This run uses the ASAP7 PDK with modified .lib files. The gates' delay, capacitance and power values were changed, so the results differ from those of the original ASAP7. The other PDK files (.lef, .gds, wire RC) are unchanged.

[config.mk]
export PLATFORM = asap7
export DESIGN_NAME = uart_rx_cfg
export DESIGN_NICKNAME = d
export VERILOG_FILES = /design/src/rtl/uart_pkg.sv /design/src/rtl/uart_rx_sampler.sv /design/src/rtl/uart_rx_cfg.sv
export SDC_FILE = /design/constraint.sdc
export NUM_CORES = 1
export LEC_CHECK = 0
export BUFFER_PORTS_ARGS = -buffer_cell BUFx2_ASAP7_75t_R
export CAP_MARGIN = 30
export CORE_UTILIZATION = 30
export CORNER = TC
export CTS_BUF_LIST = BUFx8_ASAP7_75t_R
export DETAILED_ROUTE_END_ITERATION = 7
export PLACE_DENSITY = 0.51
export RECOVER_POWER = 50
export SLEW_MARGIN = 15
export SYNTH_ARGS = -nofsm -noshare
export SYNTH_HDL_FRONTEND = slang
export SYNTH_SLANG_ARGS = --single-unit
export TC_NLDM_LIB_FILES = /design/modified/asap7sc7p5t_AO_RVT_TT_nldm_211120.lib /design/modified/asap7sc7p5t_INVBUF_RVT_TT_nldm_220122.lib /design/modified/asap7sc7p5t_OA_RVT_TT_nldm_211120.lib /design/modified/asap7sc7p5t_SIMPLE_RVT_TT_nldm_211120.lib /design/modified/asap7sc7p5t_SEQ_RVT_TT_nldm_220123.lib
export TNS_END_PERCENT = 5
[constraint.sdc]
# times in ps, capacitances in fF
create_clock -name iClk -period 390 [get_ports iClk]
set_input_delay 39 -clock iClk [delete_from_list [all_inputs] [get_ports iClk]]
set_output_delay 39 -clock iClk [all_outputs]
set_load 0.5 [all_outputs]
[src/rtl/uart_pkg.sv]
// Shared UART definitions: parity modes, receiver state encoding and the
// clocks-per-bit legality rule used by both the receiver and transmitter.
package uart_pkg;

  localparam int PAR_NONE = 0;
  localparam int PAR_ODD  = 1;
  localparam int PAR_EVEN = 2;

  localparam int MIN_CLKS_PER_BIT = 8;

  typedef enum logic [2:0] {
    sIDLE,
    sSTART,
    sDATA,
    sPARITY,
    sSTOP,
    sDONE,
    sBRK_WAIT
  } rxState_t;

  // Three samples around mid-bit need enough clocks per bit to stay clear of edges.
  function automatic bit clksPerBitOk(input int clksPerBit);
    return clksPerBit >= MIN_CLKS_PER_BIT;
  endfunction

endpackage

[src/rtl/uart_rx_sampler.sv]
// Line synchroniser plus three-sample majority vote taken around mid-bit,
// timed by the bit counter owned by the receiver FSM.
module uart_rx_sampler #(
  parameter int CLKS_PER_BIT = 16,
  parameter int CW           = $clog2(CLKS_PER_BIT) + 1
) (
  input  logic          iClk,
  input  logic          iRst,
  input  logic          iRxSerial,
  input  logic          iSampleEn,
  input  logic [CW-1:0] iCnt,
  output logic          oRxS,
  output logic          oBit,
  output logic          oBitValid
);

  localparam int M = CLKS_PER_BIT / 2;
  localparam logic [CW-1:0] CNT_S0  = CW'(M - 1);
  localparam logic [CW-1:0] CNT_S1  = CW'(M);
  localparam logic [CW-1:0] CNT_DEC = CW'(M + 1);

  logic syncMeta;
  logic syncOut;
  logic samp0;
  logic samp1;

  always_ff @(posedge iClk or posedge iRst) begin
    if (iRst) begin
      syncMeta <= 1'b1;
      syncOut  <= 1'b1;
    end else begin
      syncMeta <= iRxSerial;
      syncOut  <= syncMeta;
    end
  end

  always_ff @(posedge iClk or posedge iRst) begin
    if (iRst) begin
      samp0 <= 1'b1;
      samp1 <= 1'b1;
    end else begin
      if (iSampleEn && (iCnt == CNT_S0)) samp0 <= syncOut;
      if (iSampleEn && (iCnt == CNT_S1)) samp1 <= syncOut;
    end
  end

  // The third sample is the live synchronised line at the decision count.
  assign oRxS      = syncOut;
  assign oBit      = (samp0 & samp1) | (samp0 & syncOut) | (samp1 & syncOut);
  assign oBitValid = iSampleEn && (iCnt == CNT_DEC);

endmodule

[src/rtl/uart_rx_cfg.sv]
// Configurable UART receiver: DATA_BITS data, optional odd/even parity,
// one or two stop bits, with framing, parity and break reporting.
module uart_rx_cfg
  import uart_pkg::*;
#(
  parameter int CLK_FREQ     = 125_000_000,
  parameter int BAUD_RATE    = 115_200,
  parameter int CLKS_PER_BIT = CLK_FREQ / BAUD_RATE,
  parameter int DATA_BITS    = 8,
  parameter int PARITY       = 0,
  parameter int STOP_BITS    = 1
) (
  input  logic                 iClk,
  input  logic                 iRst,
  input  logic                 iRxSerial,
  output logic [DATA_BITS-1:0] oRxData,
  output logic                 oRxValid,
  output logic                 oParityErr,
  output logic                 oFrameErr,
  output logic                 oBreak,
  output logic                 oBusy
);

  localparam int CW = $clog2(CLKS_PER_BIT) + 1;
  localparam int IW = $clog2(DATA_BITS + 1);
  localparam logic [CW-1:0] CNT_LAST      = CW'(CLKS_PER_BIT - 1);
  localparam logic [IW-1:0] IDX_DATA_END  = IW'(DATA_BITS);
  localparam logic [IW-1:0] IDX_STOP_LAST = IW'(STOP_BITS - 1);

  if (!clksPerBitOk(CLKS_PER_BIT)) begin : gBadClksPerBit
    $error("uart_rx_cfg: CLKS_PER_BIT must be at least 8");
  end
  if ((DATA_BITS < 5) || (DATA_BITS > 9)) begin : gBadDataBits
    $error("uart_rx_cfg: DATA_BITS must be 5..9");
  end
  if ((PARITY < PAR_NONE) || (PARITY > PAR_EVEN)) begin : gBadParity
    $error("uart_rx_cfg: PARITY must be 0, 1 or 2");
  end
  if ((STOP_BITS < 1) || (STOP_BITS > 2)) begin : gBadStopBits
    $error("uart_rx_cfg: STOP_BITS must be 1 or 2");
  end

  rxState_t state;
  rxState_t stateNext;

  logic [CW-1:0]        cnt;
  logic [IW-1:0]        idx;
  logic [DATA_BITS-1:0] shReg;
  logic                 parAcc;
  logic                 anyOne;
  logic                 frmErr;

  logic rxS;
  logic bitVal;
  logic bitValid;
  logic sampleEn;
  logic cntWrap;
  logic parErr;
  logic doneFe;
  logic doneBrk;

  assign sampleEn = (state == sSTART) || (state == sDATA) ||
                    (state == sPARITY) || (state == sSTOP);
  assign cntWrap  = (cnt == CNT_LAST);
  assign oBusy    = (state != sIDLE);

  uart_rx_sampler #(
    .CLKS_PER_BIT(CLKS_PER_BIT),
    .CW          (CW)
  ) uSampler (
    .iClk     (iClk),
    .iRst     (iRst),
    .iRxSerial(iRxSerial),
    .iSampleEn(sampleEn),
    .iCnt     (cnt),
    .oRxS     (rxS),
    .oBit     (bitVal),
    .oBitValid(bitValid)
  );

  always_ff @(posedge iClk or posedge iRst) begin
    if (iRst) state <= sIDLE;
    else      state <= stateNext;
  end

  always_comb begin
    stateNext = state;
    case (state)
      sIDLE:     if (!rxS) stateNext = sSTART;
      sSTART: begin
        if (bitValid && bitVal) stateNext = sIDLE;
        else if (cntWrap)       stateNext = sDATA;
      end
      sDATA: begin
        if (cntWrap && (idx == IDX_DATA_END))
          stateNext = (PARITY != PAR_NONE) ? sPARITY : sSTOP;
      end
      sPARITY:   if (cntWrap) stateNext = sSTOP;
      // Leave at the final stop decision to gain half a bit of resync margin.
      sSTOP:     if (bitValid && (idx == IDX_STOP_LAST)) stateNext = sDONE;
      sDONE:     stateNext = oBreak ? sBRK_WAIT : sIDLE;
      sBRK_WAIT: if (rxS && cntWrap) stateNext = sIDLE;
      default:   stateNext = sIDLE;
    endcase
  end

  always_comb begin
    parErr = 1'b0;
    if (PARITY == PAR_ODD)       parErr = ~parAcc;
    else if (PARITY == PAR_EVEN) parErr = parAcc;
  end

  assign doneFe  = frmErr | ~bitVal;
  assign doneBrk = ~anyOne & doneFe;

  // In BRK_WAIT the counter measures consecutive high cycles instead of bit time.
  always_ff @(posedge iClk or posedge iRst) begin
    if (iRst) begin
      cnt <= '0;
    end else begin
      case (state)
        sSTART, sDATA, sPARITY, sSTOP: cnt <= cntWrap ? '0 : cnt + 1'b1;
        sBRK_WAIT:                     cnt <= rxS ? cnt + 1'b1 : '0;
        default:                       cnt <= '0;
      endcase
    end
  end

  always_ff @(posedge iClk or posedge iRst) begin
    if (iRst) begin
      idx        <= '0;
      shReg      <= '0;
      parAcc     <= 1'b0;
      anyOne     <= 1'b0;
      frmErr     <= 1'b0;
      oRxData    <= '0;
      oRxValid   <= 1'b0;
      oParityErr <= 1'b0;
      oFrameErr  <= 1'b0;
      oBreak     <= 1'b0;
    end else begin
      oRxValid <= 1'b0;
      case (state)
        sIDLE: begin
          idx    <= '0;
          parAcc <= 1'b0;
          anyOne <= 1'b0;
          frmErr <= 1'b0;
        end
        sDATA: begin
          if (bitValid) begin
            shReg  <= {bitVal, shReg[DATA_BITS-1:1]};
            idx    <= idx + 1'b1;
            parAcc <= parAcc ^ bitVal;
            anyOne <= anyOne | bitVal;
          end else if (cntWrap && (idx == IDX_DATA_END)) begin
            idx <= '0;
          end
        end
        sPARITY: begin
          if (bitValid) begin
            parAcc <= parAcc ^ bitVal;
            anyOne <= anyOne | bitVal;
          end
        end
        sSTOP: begin
          if (bitValid) begin
            idx <= idx + 1'b1;
            if (!bitVal) frmErr <= 1'b1;
            if (idx == IDX_STOP_LAST) begin
              oRxValid   <= 1'b1;
              oRxData    <= doneBrk ? '0 : shReg;
              oParityErr <= parErr;
              oFrameErr  <= doneFe;
              oBreak     <= doneBrk;
            end
          end
        end
        default: ;
      endcase
    end
  end

endmodule

[asap7_excerpts/config.mk]
# Some lines of asap7/config.mk
# A value set with ?= is a default, which the design's own settings replace.
export DONT_USE_CELLS          = *x1p*_ASAP7* *xp*_ASAP7*
export DONT_USE_CELLS          += SDF* ICG*
export PLACE_DENSITY ?= 0.60
export MIN_ROUTING_LAYER       ?= M2
export MIN_CLK_ROUTING_LAYER   ?= M4
export MAX_ROUTING_LAYER       ?= M7
[asap7_excerpts/tech.lef]
# Some lines of asap7/lef/asap7_tech_1x_201209.lef
LAYER M2
  TYPE ROUTING ;
  DIRECTION HORIZONTAL ;
  WIDTH 0.018 ;
  PITCH 0.045 0.036 ;
END M2
LAYER M3
  TYPE ROUTING ;
  DIRECTION VERTICAL ;
  PITCH 0.036 ;
  WIDTH 0.018 ;
END M3
LAYER M4
  TYPE ROUTING ;
  DIRECTION HORIZONTAL ;
  PITCH 0.048 ;
  WIDTH 0.024 ;
END M4
LAYER M5
  TYPE ROUTING ;
  DIRECTION VERTICAL ;
  PITCH 0.048 ;
  WIDTH 0.024 ;
END M5
LAYER M6
  TYPE ROUTING ;
  DIRECTION HORIZONTAL ;
  PITCH 0.064 ;
  WIDTH 0.032 ;
END M6
LAYER M7
  TYPE ROUTING ;
  DIRECTION VERTICAL ;
  PITCH 0.064 ;
  WIDTH 0.032 ;
  TYPE ROUTING ;
  DIRECTION VERTICAL ;
END M7
# Some lines of asap7/lef/asap7sc7p5t_28_R_1x_220121a.lef
SITE asap7sc7p5t
  CLASS CORE ;
  SIZE 0.054 BY 0.270 ;
END asap7sc7p5t
[asap7_excerpts/setRC.tcl]
# Some lines of asap7/setRC.tcl
# kohm/um and fF/um, for estimates until the routed wires are extracted.
set_layer_rc -layer M2 -resistance 4.62311E-02 -capacitance 1.84542E-01
set_layer_rc -layer M3 -resistance 3.63251E-02 -capacitance 1.53955E-01
set_layer_rc -layer M4 -resistance 2.03083E-02 -capacitance 1.89434E-01
set_layer_rc -layer M5 -resistance 1.93005E-02 -capacitance 1.71593E-01
set_layer_rc -layer M6 -resistance 1.18619E-02 -capacitance 1.76146E-01
set_layer_rc -layer M7 -resistance 1.25311E-02 -capacitance 1.47030E-01
set_wire_rc -signal -resistance 3.23151E-02 -capacitance 1.73323E-01
set_wire_rc -clock -resistance 5.13971E-02 -capacitance 1.44549E-01
[asap7_excerpts/modified/cells.lib]
/* modified .lib: these are not the original PDK's values */
/* Excerpt of the modified library that the flow read. It holds, for a selection of cell families,
   the type with the most total area after synthesis. Some cells of the worst setup path after
   synthesis are included. Delay tables are given for some arcs of that path, cut to the rows and
   columns near its slews and loads. Of an arc's conditions, only those that set its delay on the
   path are kept. Further tables are examples, with their first few index points only. All files
   have the units and conditions of the first. Everything else is left out. */
/* /design/modified/asap7sc7p5t_AO_RVT_TT_nldm_211120.lib (modified) */
library (asap7sc7p5t_AO_RVT_TT_nldm_211120) {
  delay_model : table_lookup;
  capacitive_load_unit (1,ff);
  leakage_power_unit : "1pW";
  time_unit : "1ps";
  voltage_unit : "1V";
  nom_voltage : 0.7;
  lu_table_template (delay_template_7x7_x1) {
    variable_1 : input_net_transition;
    variable_2 : total_output_net_capacitance;
  }
  cell (AOI21x1_ASAP7_75t_R) {
    area : 0.11664;
    leakage_power () {
      value : 57.1316;
    }
    pin (Y) {
      direction : output;
      function : "(!A1 * !B) + (!A2 * !B)";
      timing () {
        related_pin : "A1";
        timing_sense : negative_unate;
        timing_type : combinational;
        cell_rise (delay_template_7x7_x1) {
          index_1 ("5, 10");
          index_2 ("0.36, 0.72");
          values ( \
            "5.18111, 6.15005", \
            "5.97196, 6.9317" \
          );
        }
      }
    }
    pin (A1) {
      direction : input;
      capacitance : 0.878891;
    }
    pin (A2) {
      direction : input;
      capacitance : 0.760998;
    }
    pin (B) {
      direction : input;
      capacitance : 0.896152;
    }
  }
}
/* /design/modified/asap7sc7p5t_INVBUF_RVT_TT_nldm_220122.lib (modified) */
library (asap7sc7p5t_INVBUF_RVT_TT_nldm_211120) {
  lu_table_template (delay_template_7x7_x1) {
    variable_1 : input_net_transition;
    variable_2 : total_output_net_capacitance;
  }
  cell (BUFx2_ASAP7_75t_R) {
    area : 0.0729;
    leakage_power () {
      value : 95.4982;
    }
    pin (Y) {
      direction : output;
      function : "A";
      timing () {
        related_pin : "A";
        timing_sense : positive_unate;
        timing_type : combinational;
        cell_rise (delay_template_7x7_x1) {
          index_1 ("5, 10");
          index_2 ("1.44, 2.88");
          values ( \
            "12.6829, 15.1661", \
            "14.0143, 16.4452" \
          );
        }
      }
    }
    pin (A) {
      direction : input;
      capacitance : 0.582364;
    }
  }
  cell (INVx1_ASAP7_75t_R) {
    area : 0.04374;
    leakage_power () {
      value : 23.533;
    }
    pin (Y) {
      direction : output;
      function : "!A";
      timing () {
        related_pin : "A";
        timing_sense : negative_unate;
        timing_type : combinational;
        cell_rise (delay_template_7x7_x1) {
          index_1 ("5, 10, 20");
          index_2 ("0.72, 1.44, 2.88");
          values ( \
            "5.04222, 7.18411, 11.3701", \
            "6.35053, 8.47961, 12.6384", \
            "8.46304, 11.1461, 15.4502" \
          );
        }
      }
    }
    pin (A) {
      direction : input;
      capacitance : 0.477345;
    }
  }
}
/* /design/modified/asap7sc7p5t_OA_RVT_TT_nldm_211120.lib (modified) */
library (asap7sc7p5t_OA_RVT_TT_nldm_211120) {
  lu_table_template (delay_template_7x7_x1) {
    variable_1 : input_net_transition;
    variable_2 : total_output_net_capacitance;
  }
  power_lut_template (power_template_7x7_x1) {
    variable_1 : input_transition_time;
    variable_2 : total_output_net_capacitance;
  }
  cell (OAI21x1_ASAP7_75t_R) {
    area : 0.11664;
    leakage_power () {
      value : 124.676;
    }
    pin (Y) {
      direction : output;
      function : "(!A1 * !A2) + (!B)";
      timing () {
        related_pin : "A1";
        timing_sense : negative_unate;
        timing_type : combinational;
        cell_rise (delay_template_7x7_x1) {
          index_1 ("5, 10, 20");
          index_2 ("0.72, 1.44, 2.88");
          values ( \
            "10.4349, 13.3132, 19.0256", \
            "11.9671, 14.8743, 20.6227", \
            "15.1452, 18.2032, 23.9716" \
          );
        }
      }
      internal_power () {
        related_pin : "B";
        when : "(!A1 * A2)";
        rise_power (power_template_7x7_x1) {
          index_1 ("5, 10");
          index_2 ("0.72, 1.44, 2.88");
          values ( \
            "0.588228, 0.594546, 0.604697", \
            "0.571094, 0.582536, 0.586695" \
          );
        }
      }
    }
    pin (A1) {
      direction : input;
      capacitance : 1.24589;
    }
    pin (A2) {
      direction : input;
      capacitance : 1.0668;
    }
    pin (B) {
      direction : input;
      capacitance : 1.40077;
    }
  }
}
/* /design/modified/asap7sc7p5t_SIMPLE_RVT_TT_nldm_211120.lib (modified) */
library (asap7sc7p5t_SIMPLE_RVT_TT_nldm_211120) {
  lu_table_template (delay_template_7x7_x1) {
    variable_1 : input_net_transition;
    variable_2 : total_output_net_capacitance;
  }
  power_lut_template (power_template_7x7_x1) {
    variable_1 : input_transition_time;
    variable_2 : total_output_net_capacitance;
  }
  cell (AND2x2_ASAP7_75t_R) {
    area : 0.08748;
    leakage_power () {
      value : 118.331;
    }
    pin (Y) {
      direction : output;
      function : "(A * B)";
      timing () {
        related_pin : "B";
        timing_sense : positive_unate;
        timing_type : combinational;
        cell_rise (delay_template_7x7_x1) {
          index_1 ("5, 10");
          index_2 ("1.44, 2.88, 5.76");
          values ( \
            "11.6324, 13.7998, 17.5756", \
            "12.6252, 14.7884, 18.5507" \
          );
        }
      }
    }
    pin (A) {
      direction : input;
      capacitance : 0.43016;
    }
    pin (B) {
      direction : input;
      capacitance : 0.468427;
    }
  }
  cell (NAND2x1_ASAP7_75t_R) {
    area : 0.08748;
    leakage_power () {
      value : 55.6537;
    }
    pin (Y) {
      direction : output;
      function : "(!A) + (!B)";
      timing () {
        related_pin : "A";
        timing_sense : negative_unate;
        timing_type : combinational;
        cell_rise (delay_template_7x7_x1) {
          index_1 ("5, 10");
          index_2 ("0.72, 1.44");
          values ( \
            "6.84889, 8.80526", \
            "7.98105, 10.0016" \
          );
        }
      }
      internal_power () {
        related_pin : "B";
        rise_power (power_template_7x7_x1) {
          index_1 ("5, 10, 20");
          index_2 ("0.72, 1.44");
          values ( \
            "0.296659, 0.30846", \
            "0.284989, 0.294234", \
            "0.273443, 0.280478" \
          );
        }
      }
    }
    pin (A) {
      direction : input;
      capacitance : 1.0991;
    }
    pin (B) {
      direction : input;
      capacitance : 1.09927;
    }
  }
  cell (NOR2x1_ASAP7_75t_R) {
    area : 0.08748;
    leakage_power () {
      value : 34.4664;
    }
    pin (Y) {
      direction : output;
      function : "(!A * !B)";
      timing () {
        related_pin : "A";
        timing_sense : negative_unate;
        timing_type : combinational;
        cell_rise (delay_template_7x7_x1) {
          index_1 ("5, 10");
          index_2 ("0.72, 1.44");
          values ( \
            "5.22283, 6.80169", \
            "6.06898, 7.66029" \
          );
        }
      }
    }
    pin (A) {
      direction : input;
      capacitance : 0.791074;
    }
    pin (B) {
      direction : input;
      capacitance : 0.803572;
    }
  }
  cell (OR2x2_ASAP7_75t_R) {
    area : 0.08748;
    leakage_power () {
      value : 82.6023;
    }
    pin (Y) {
      direction : output;
      function : "(A) + (B)";
    }
    pin (A) {
      direction : input;
      capacitance : 0.425642;
    }
    pin (B) {
      direction : input;
      capacitance : 0.437442;
    }
  }
  cell (OR3x1_ASAP7_75t_R) {
    area : 0.08748;
    pin (Y) {
      direction : output;
      function : "(A) + (B) + (C)";
      timing () {
        related_pin : "C";
        timing_sense : positive_unate;
        timing_type : combinational;
        cell_fall (delay_template_7x7_x1) {
          index_1 ("20, 40");
          index_2 ("1.44, 2.88");
          values ( \
            "33.7117, 39.4595", \
            "37.3233, 43.1109" \
          );
        }
      }
    }
    pin (A) {
      direction : input;
      capacitance : 0.496868;
    }
    pin (B) {
      direction : input;
      capacitance : 0.464572;
    }
    pin (C) {
      direction : input;
      capacitance : 0.464812;
    }
  }
  cell (TIEHIx1_ASAP7_75t_R) {
    area : 0.04374;
    leakage_power () {
      value : 0.57871;
    }
    pin (H) {
      direction : output;
      function : "1";
    }
  }
  cell (XNOR2x2_ASAP7_75t_R) {
    area : 0.16038;
    leakage_power () {
      value : 106.442;
    }
    pin (Y) {
      direction : output;
      function : "(A * B) + (!A * !B)";
    }
    pin (A) {
      direction : input;
      capacitance : 0.836483;
    }
    pin (B) {
      direction : input;
      capacitance : 0.808699;
    }
  }
  cell (XOR2x2_ASAP7_75t_R) {
    area : 0.16038;
    pin (Y) {
      direction : output;
      function : "(A * !B) + (!A * B)";
      timing () {
        related_pin : "B";
        timing_sense : negative_unate;
        timing_type : combinational;
        when : "A";
        cell_rise (delay_template_7x7_x1) {
          index_1 ("5, 10, 20");
          index_2 ("1.44, 2.88");
          values ( \
            "33.1852, 37.0513", \
            "34.9604, 38.8268", \
            "38.4942, 42.3601" \
          );
        }
      }
    }
    pin (A) {
      direction : input;
      capacitance : 0.79192;
    }
    pin (B) {
      direction : input;
      capacitance : 0.835947;
    }
  }
}
/* /design/modified/asap7sc7p5t_SEQ_RVT_TT_nldm_220123.lib (modified) */
library (asap7sc7p5t_SEQ_RVT_TT_nldm_220123) {
  lu_table_template (delay_template_7x7) {
    variable_1 : input_net_transition;
    variable_2 : total_output_net_capacitance;
  }
  power_lut_template (passive_power_template_7x1) {
    variable_1 : input_transition_time;
  }
  cell (DFFASRHQNx1_ASAP7_75t_R) {
    area : 0.37908;
    leakage_power () {
      value : 262.585;
    }
    pin (QN) {
      direction : output;
      function : "IQN";
      timing () {
        related_pin : "CLK";
        timing_sense : non_unate;
        timing_type : rising_edge;
        cell_fall (delay_template_7x7) {
          index_1 ("5, 10");
          index_2 ("0.72, 1.44, 2.88");
          values ( \
            "32.9593, 36.6238, 42.3461", \
            "34.0375, 37.7105, 43.4356" \
          );
        }
      }
    }
    pin (CLK) {
      direction : input;
      capacitance : 0.36569;
      internal_power () {
        when : "(!D * !RESETN * !SETN * !QN)";
        rise_power (passive_power_template_7x1) {
          index_1 ("5, 10");
          values ( \
            "0.336438, 0.332776" \
          );
        }
      }
    }
    pin (D) {
      direction : input;
      capacitance : 0.443726;
    }
    pin (RESETN) {
      direction : input;
      capacitance : 0.584434;
    }
    pin (SETN) {
      direction : input;
      capacitance : 0.852766;
    }
    ff (IQN,IQNN) {
      clear : "!SETN";
      clocked_on : "CLK";
      next_state : "!D";
      preset : "!RESETN";
    }
  }
}
(results with the modified .lib)
* Use of the excerpt's cells after synthesis
** Instances and area
- DFFASRHQNx1 :: number 44, area 16.680 µm²
- OAI21x1 :: number 16, area 1.866 µm²
- NAND2x1 :: number 18, area 1.575 µm²
- AND2x2 :: number 17, area 1.487 µm²
- INVx1 :: number 32, area 1.400 µm²
- OR2x2 :: number 16, area 1.400 µm²
- AOI21x1 :: number 11, area 1.283 µm²
- OR3x1 :: number 10, area 0.875 µm²
- BUFx2 :: number 8, area 0.583 µm²
- NOR2x1 :: number 4, area 0.350 µm²
- XNOR2x2 :: number 2, area 0.321 µm²
- XOR2x2 :: number 2, area 0.321 µm²
- TIEHIx1 :: number 1, area 0.044 µm²
- types not in the excerpt (12) :: number 54, area 5.774 µm²
- total :: number 235, area 33.957 µm²

* Slew, load and delay along the worst setup path after synthesis
Ideal clock, no wire load.
** Launch
- Path kind :: register to register
- Launch clock arrival :: 0.0 ps
** Arc by arc
- DFFASRHQNx1 :: pins CLK->QN, transitions rise->fall, slew at the input 0.0 ps, fanout 5, load 2.85 fF, arc delay 41.1 ps
- OR5x1 :: pins E->Y, transitions fall->fall, slew at the input 23.9 ps, fanout 4, load 2.48 fF, arc delay 57.1 ps
- OR3x1 :: pins C->Y, transitions fall->fall, slew at the input 28.0 ps, fanout 3, load 2.02 fF, arc delay 37.5 ps
- OR2x2 :: pins B->Y, transitions fall->fall, slew at the input 20.1 ps, fanout 5, load 3.21 fF, arc delay 30.5 ps
- OR4x1 :: pins D->Y, transitions fall->fall, slew at the input 16.7 ps, fanout 2, load 1.31 fF, arc delay 41.0 ps
- XOR2x2 :: pins B->Y, transitions fall->rise, slew at the input 17.8 ps, fanout 1, load 0.47 fF, arc delay 35.1 ps
- AND2x2 :: pins B->Y, transitions rise->rise, slew at the input 8.8 ps, fanout 1, load 0.44 fF, arc delay 10.9 ps
** End of the path
- Data arrival time :: 253.1 ps
- Required time :: 378.6 ps
- Slack :: 125.5 ps

(results with the modified .lib)
==> results.ini <==
[die]
core_sq_um=111
die_w_um=12.6
die-area_sq_um=160
die_y_um=12.6
rows=39
num_io_pins=16
initial_core_util_pct=30.5

[yosys]
yosysSeqAreaShare_pct=49.1
synth_area_sq_um=34.0
syn_avg_cell_area_sq_um=0.144
synth_top_cell_area_share_pct=49.1
yosys.area.top_type=DFFASRHQNx1
synth.top_cells.by_area=DFFASRHQNx1, OAI21x1, NAND2x1
ys_warn_count=1
ys_seq_elements=44
ys_types=25
syn-instance-count=235

[placed_design]
placed_area_sq_um=38.6
io_buffer_count=14
gp_congestion=0.542
place_hpwl_um=419

[sta]
min_period_over_period_pct=71.9
finClkSkew_ps=1.86
relSlewSlack_pct=52.5
tns_ps=0
fin_crit_ps=280
hold_slack_ps=7.33
maxSlewViolCount=0
worst_pin_slew_ps=152
hold_viol=0
grt_setup_unrepaired=no
setup_viol=0
fmax_mhz=3570

[setup_path]
crit_path_max_fanout=9
max_stage_delay_ps=69
reg2reg_depth=6
worst_setup_path_end_kind=flop
critical_path_class=flop to flop
required_ps=412
cp.arrival_ps=302
critPathTopFamily=simple AND/OR/NAND/NOR gates
startpoint_type=flop
path_cells=NAND2x1 -> OR5x1 -> OR3x1 -> OA21x2 -> OR5x1 -> OAI21x1
crit_buf_inv=0
cp_common_cell=OR5x1
crit_slowest_cell=OR5x1
worstReg2RegEnd=state[1]$_DFFE_PP0P_
worstReg2RegStart=cnt[7]$_DFF_PP0_
r2r_setup_slack_ps=110

[layout]
final_layout_size_suffix_gt1_share_pct=24.6
final_cell_area_sq_um=39.7
n_antenna_cell=0
syn_to_final_growth_pct=16.9
layout_common_cells=DFFASRHQNx1, TIEHIx1, INVx1, NAND2x1, AND2x2
fin_nets=295

[routing]
drc_errors=0
drt-initial-drc-count=41
ant_nets=0
vias=2212
drtPass1Iterations=3
wl_um=568
wl_per_cell_um=1.53
via_per_inst=5.96

[worst_hold_path]
hold_start=iRxSerial
whs_endpoint=uSampler.syncMeta$_DFF_PP1_
hold_path.class=input port to flop
hold_path_depth=1

[flow_run]
max-cap-violations=0

[grt]
grt_pass1_wl_um=955
overflow=0
grt_pass1_vias=2021
grt_max_degree=27
track_usage_pct=4.52

[power_and_ir_drop]
power.density_mw_per_mm2=5460
total_power_mw=0.217
leakagePower_nw=21.4
ir_drop_mv=2.48

[clock_tree]
postCtsSetupRepairBufs=0
clk_pin_slew_ps=11
tritoncts=done
root_buffer=BUFx8
clk_path_buf_depth=2
cts_sinks=44
h-tree-depth=2
cts.hold.buffers_added=0
postCtsResizedCells=0
cts_made_buffers=5
worstSkewPairLatency_ps=35

[run_status]
status=completed

## through the flow
step	worst slack [ps]	util [%]	std cells
2_1_floorplan	125	-	278
3_3_place_gp	110	34.7	363
3_5_place_dp	107	34.7	363
4_1_cts	110	35.6	371
5_1_grt	103	35.6	371
6_report	110	35.6	371
## per-layer routing
metal  GRT usage [%]  routed length (um)
M2              10.8                 246
M3              8.85                 279
M7                 0                   0
M5              1.02                   8
M4              1.46                  32
M6                 0                   0
## worst max-delay path by stage
stage                           from              endpoint  slack (ps)  depth (start not counted)
floorplan           cnt[4]$_DFF_PP0_     cnt[11]$_DFF_PP0_         125                          6
global placement    cnt[7]$_DFF_PP0_  state[1]$_DFFE_PP0P_         110                          6
detailed placement  cnt[7]$_DFF_PP0_  state[1]$_DFFE_PP0P_         107                          6
CTS                 cnt[7]$_DFF_PP0_  state[1]$_DFFE_PP0P_         110                          6
global route        cnt[7]$_DFF_PP0_    idx[1]$_DFFE_PP0P_         103                          6
finish              cnt[7]$_DFF_PP0_  state[1]$_DFFE_PP0P_         110                          6
## sequential cells by signal, summed over array words and instances, names as in the netlist, 3 cells and up
register  cells
state         3
oRxData       8
idx           4
shReg         8
cnt          12
## where the power goes
part,total [mW],switching (mW),internal (mW)
logic,0.00572,0.00496,0.000751
registers,0.0973,0.000265,0.0970
clock network,0.114,0.0384,0.0753
total,0.217,0.0437,0.173
## cell type report
type	count	area [sq um]
multi-input cells	149	15.2
clock buffers	5	0.875
clock inverters	3	0.190
inverters	32	1.40
well taps	78	2.27
fillers	543	71.8
flip-flops and latches	44	16.7
tie cells	45	1.97
repair buffers	15	1.09
## cells in the mapped netlist
cell         instances
XNOR2x2              2
AND2x2              17
OR2x2               16
AOI221x1             2
OAI22x1              3
OR3x1               10
NOR2x1               4
TIELOx1              1
OA31x2               1
AND3x1              13
AND5x1               4
DFFASRHQNx1         44
OR4x1                6
OA21x2              10
AO21x1               6
NAND2x1             18
INVx1               32
BUFx2                8
OR5x1                5
AND4x1               2
OAI21x1             16
XOR2x2               2
OA211x2              1
TIEHIx1              1
AOI21x1             11
## kinds of logic (layout without fill, tap and decap cells)
kind of cell              count (synthesis)  after routing  share of synthesized area, %
DFF                                      44             44                          49.1
other                                     2             45                         0.258
buffers and inverters                    40             55                          5.84
AOI/OAI and AO/OA                        50             50                          17.3
xor gates and xnor gates                  4              4                          1.89
and+or+nand+nor                          95             95                          25.6
## worst register-to-register path, stage delays in order (launching register included)
cell         delay, ps
DFFASRHQNx1         44
NAND2x1              8
OR5x1               69
OR3x1               56
OA21x2              33
OR5x1               49
OAI21x1             10
Note: power is estimated with default switching activity, not from simulation.
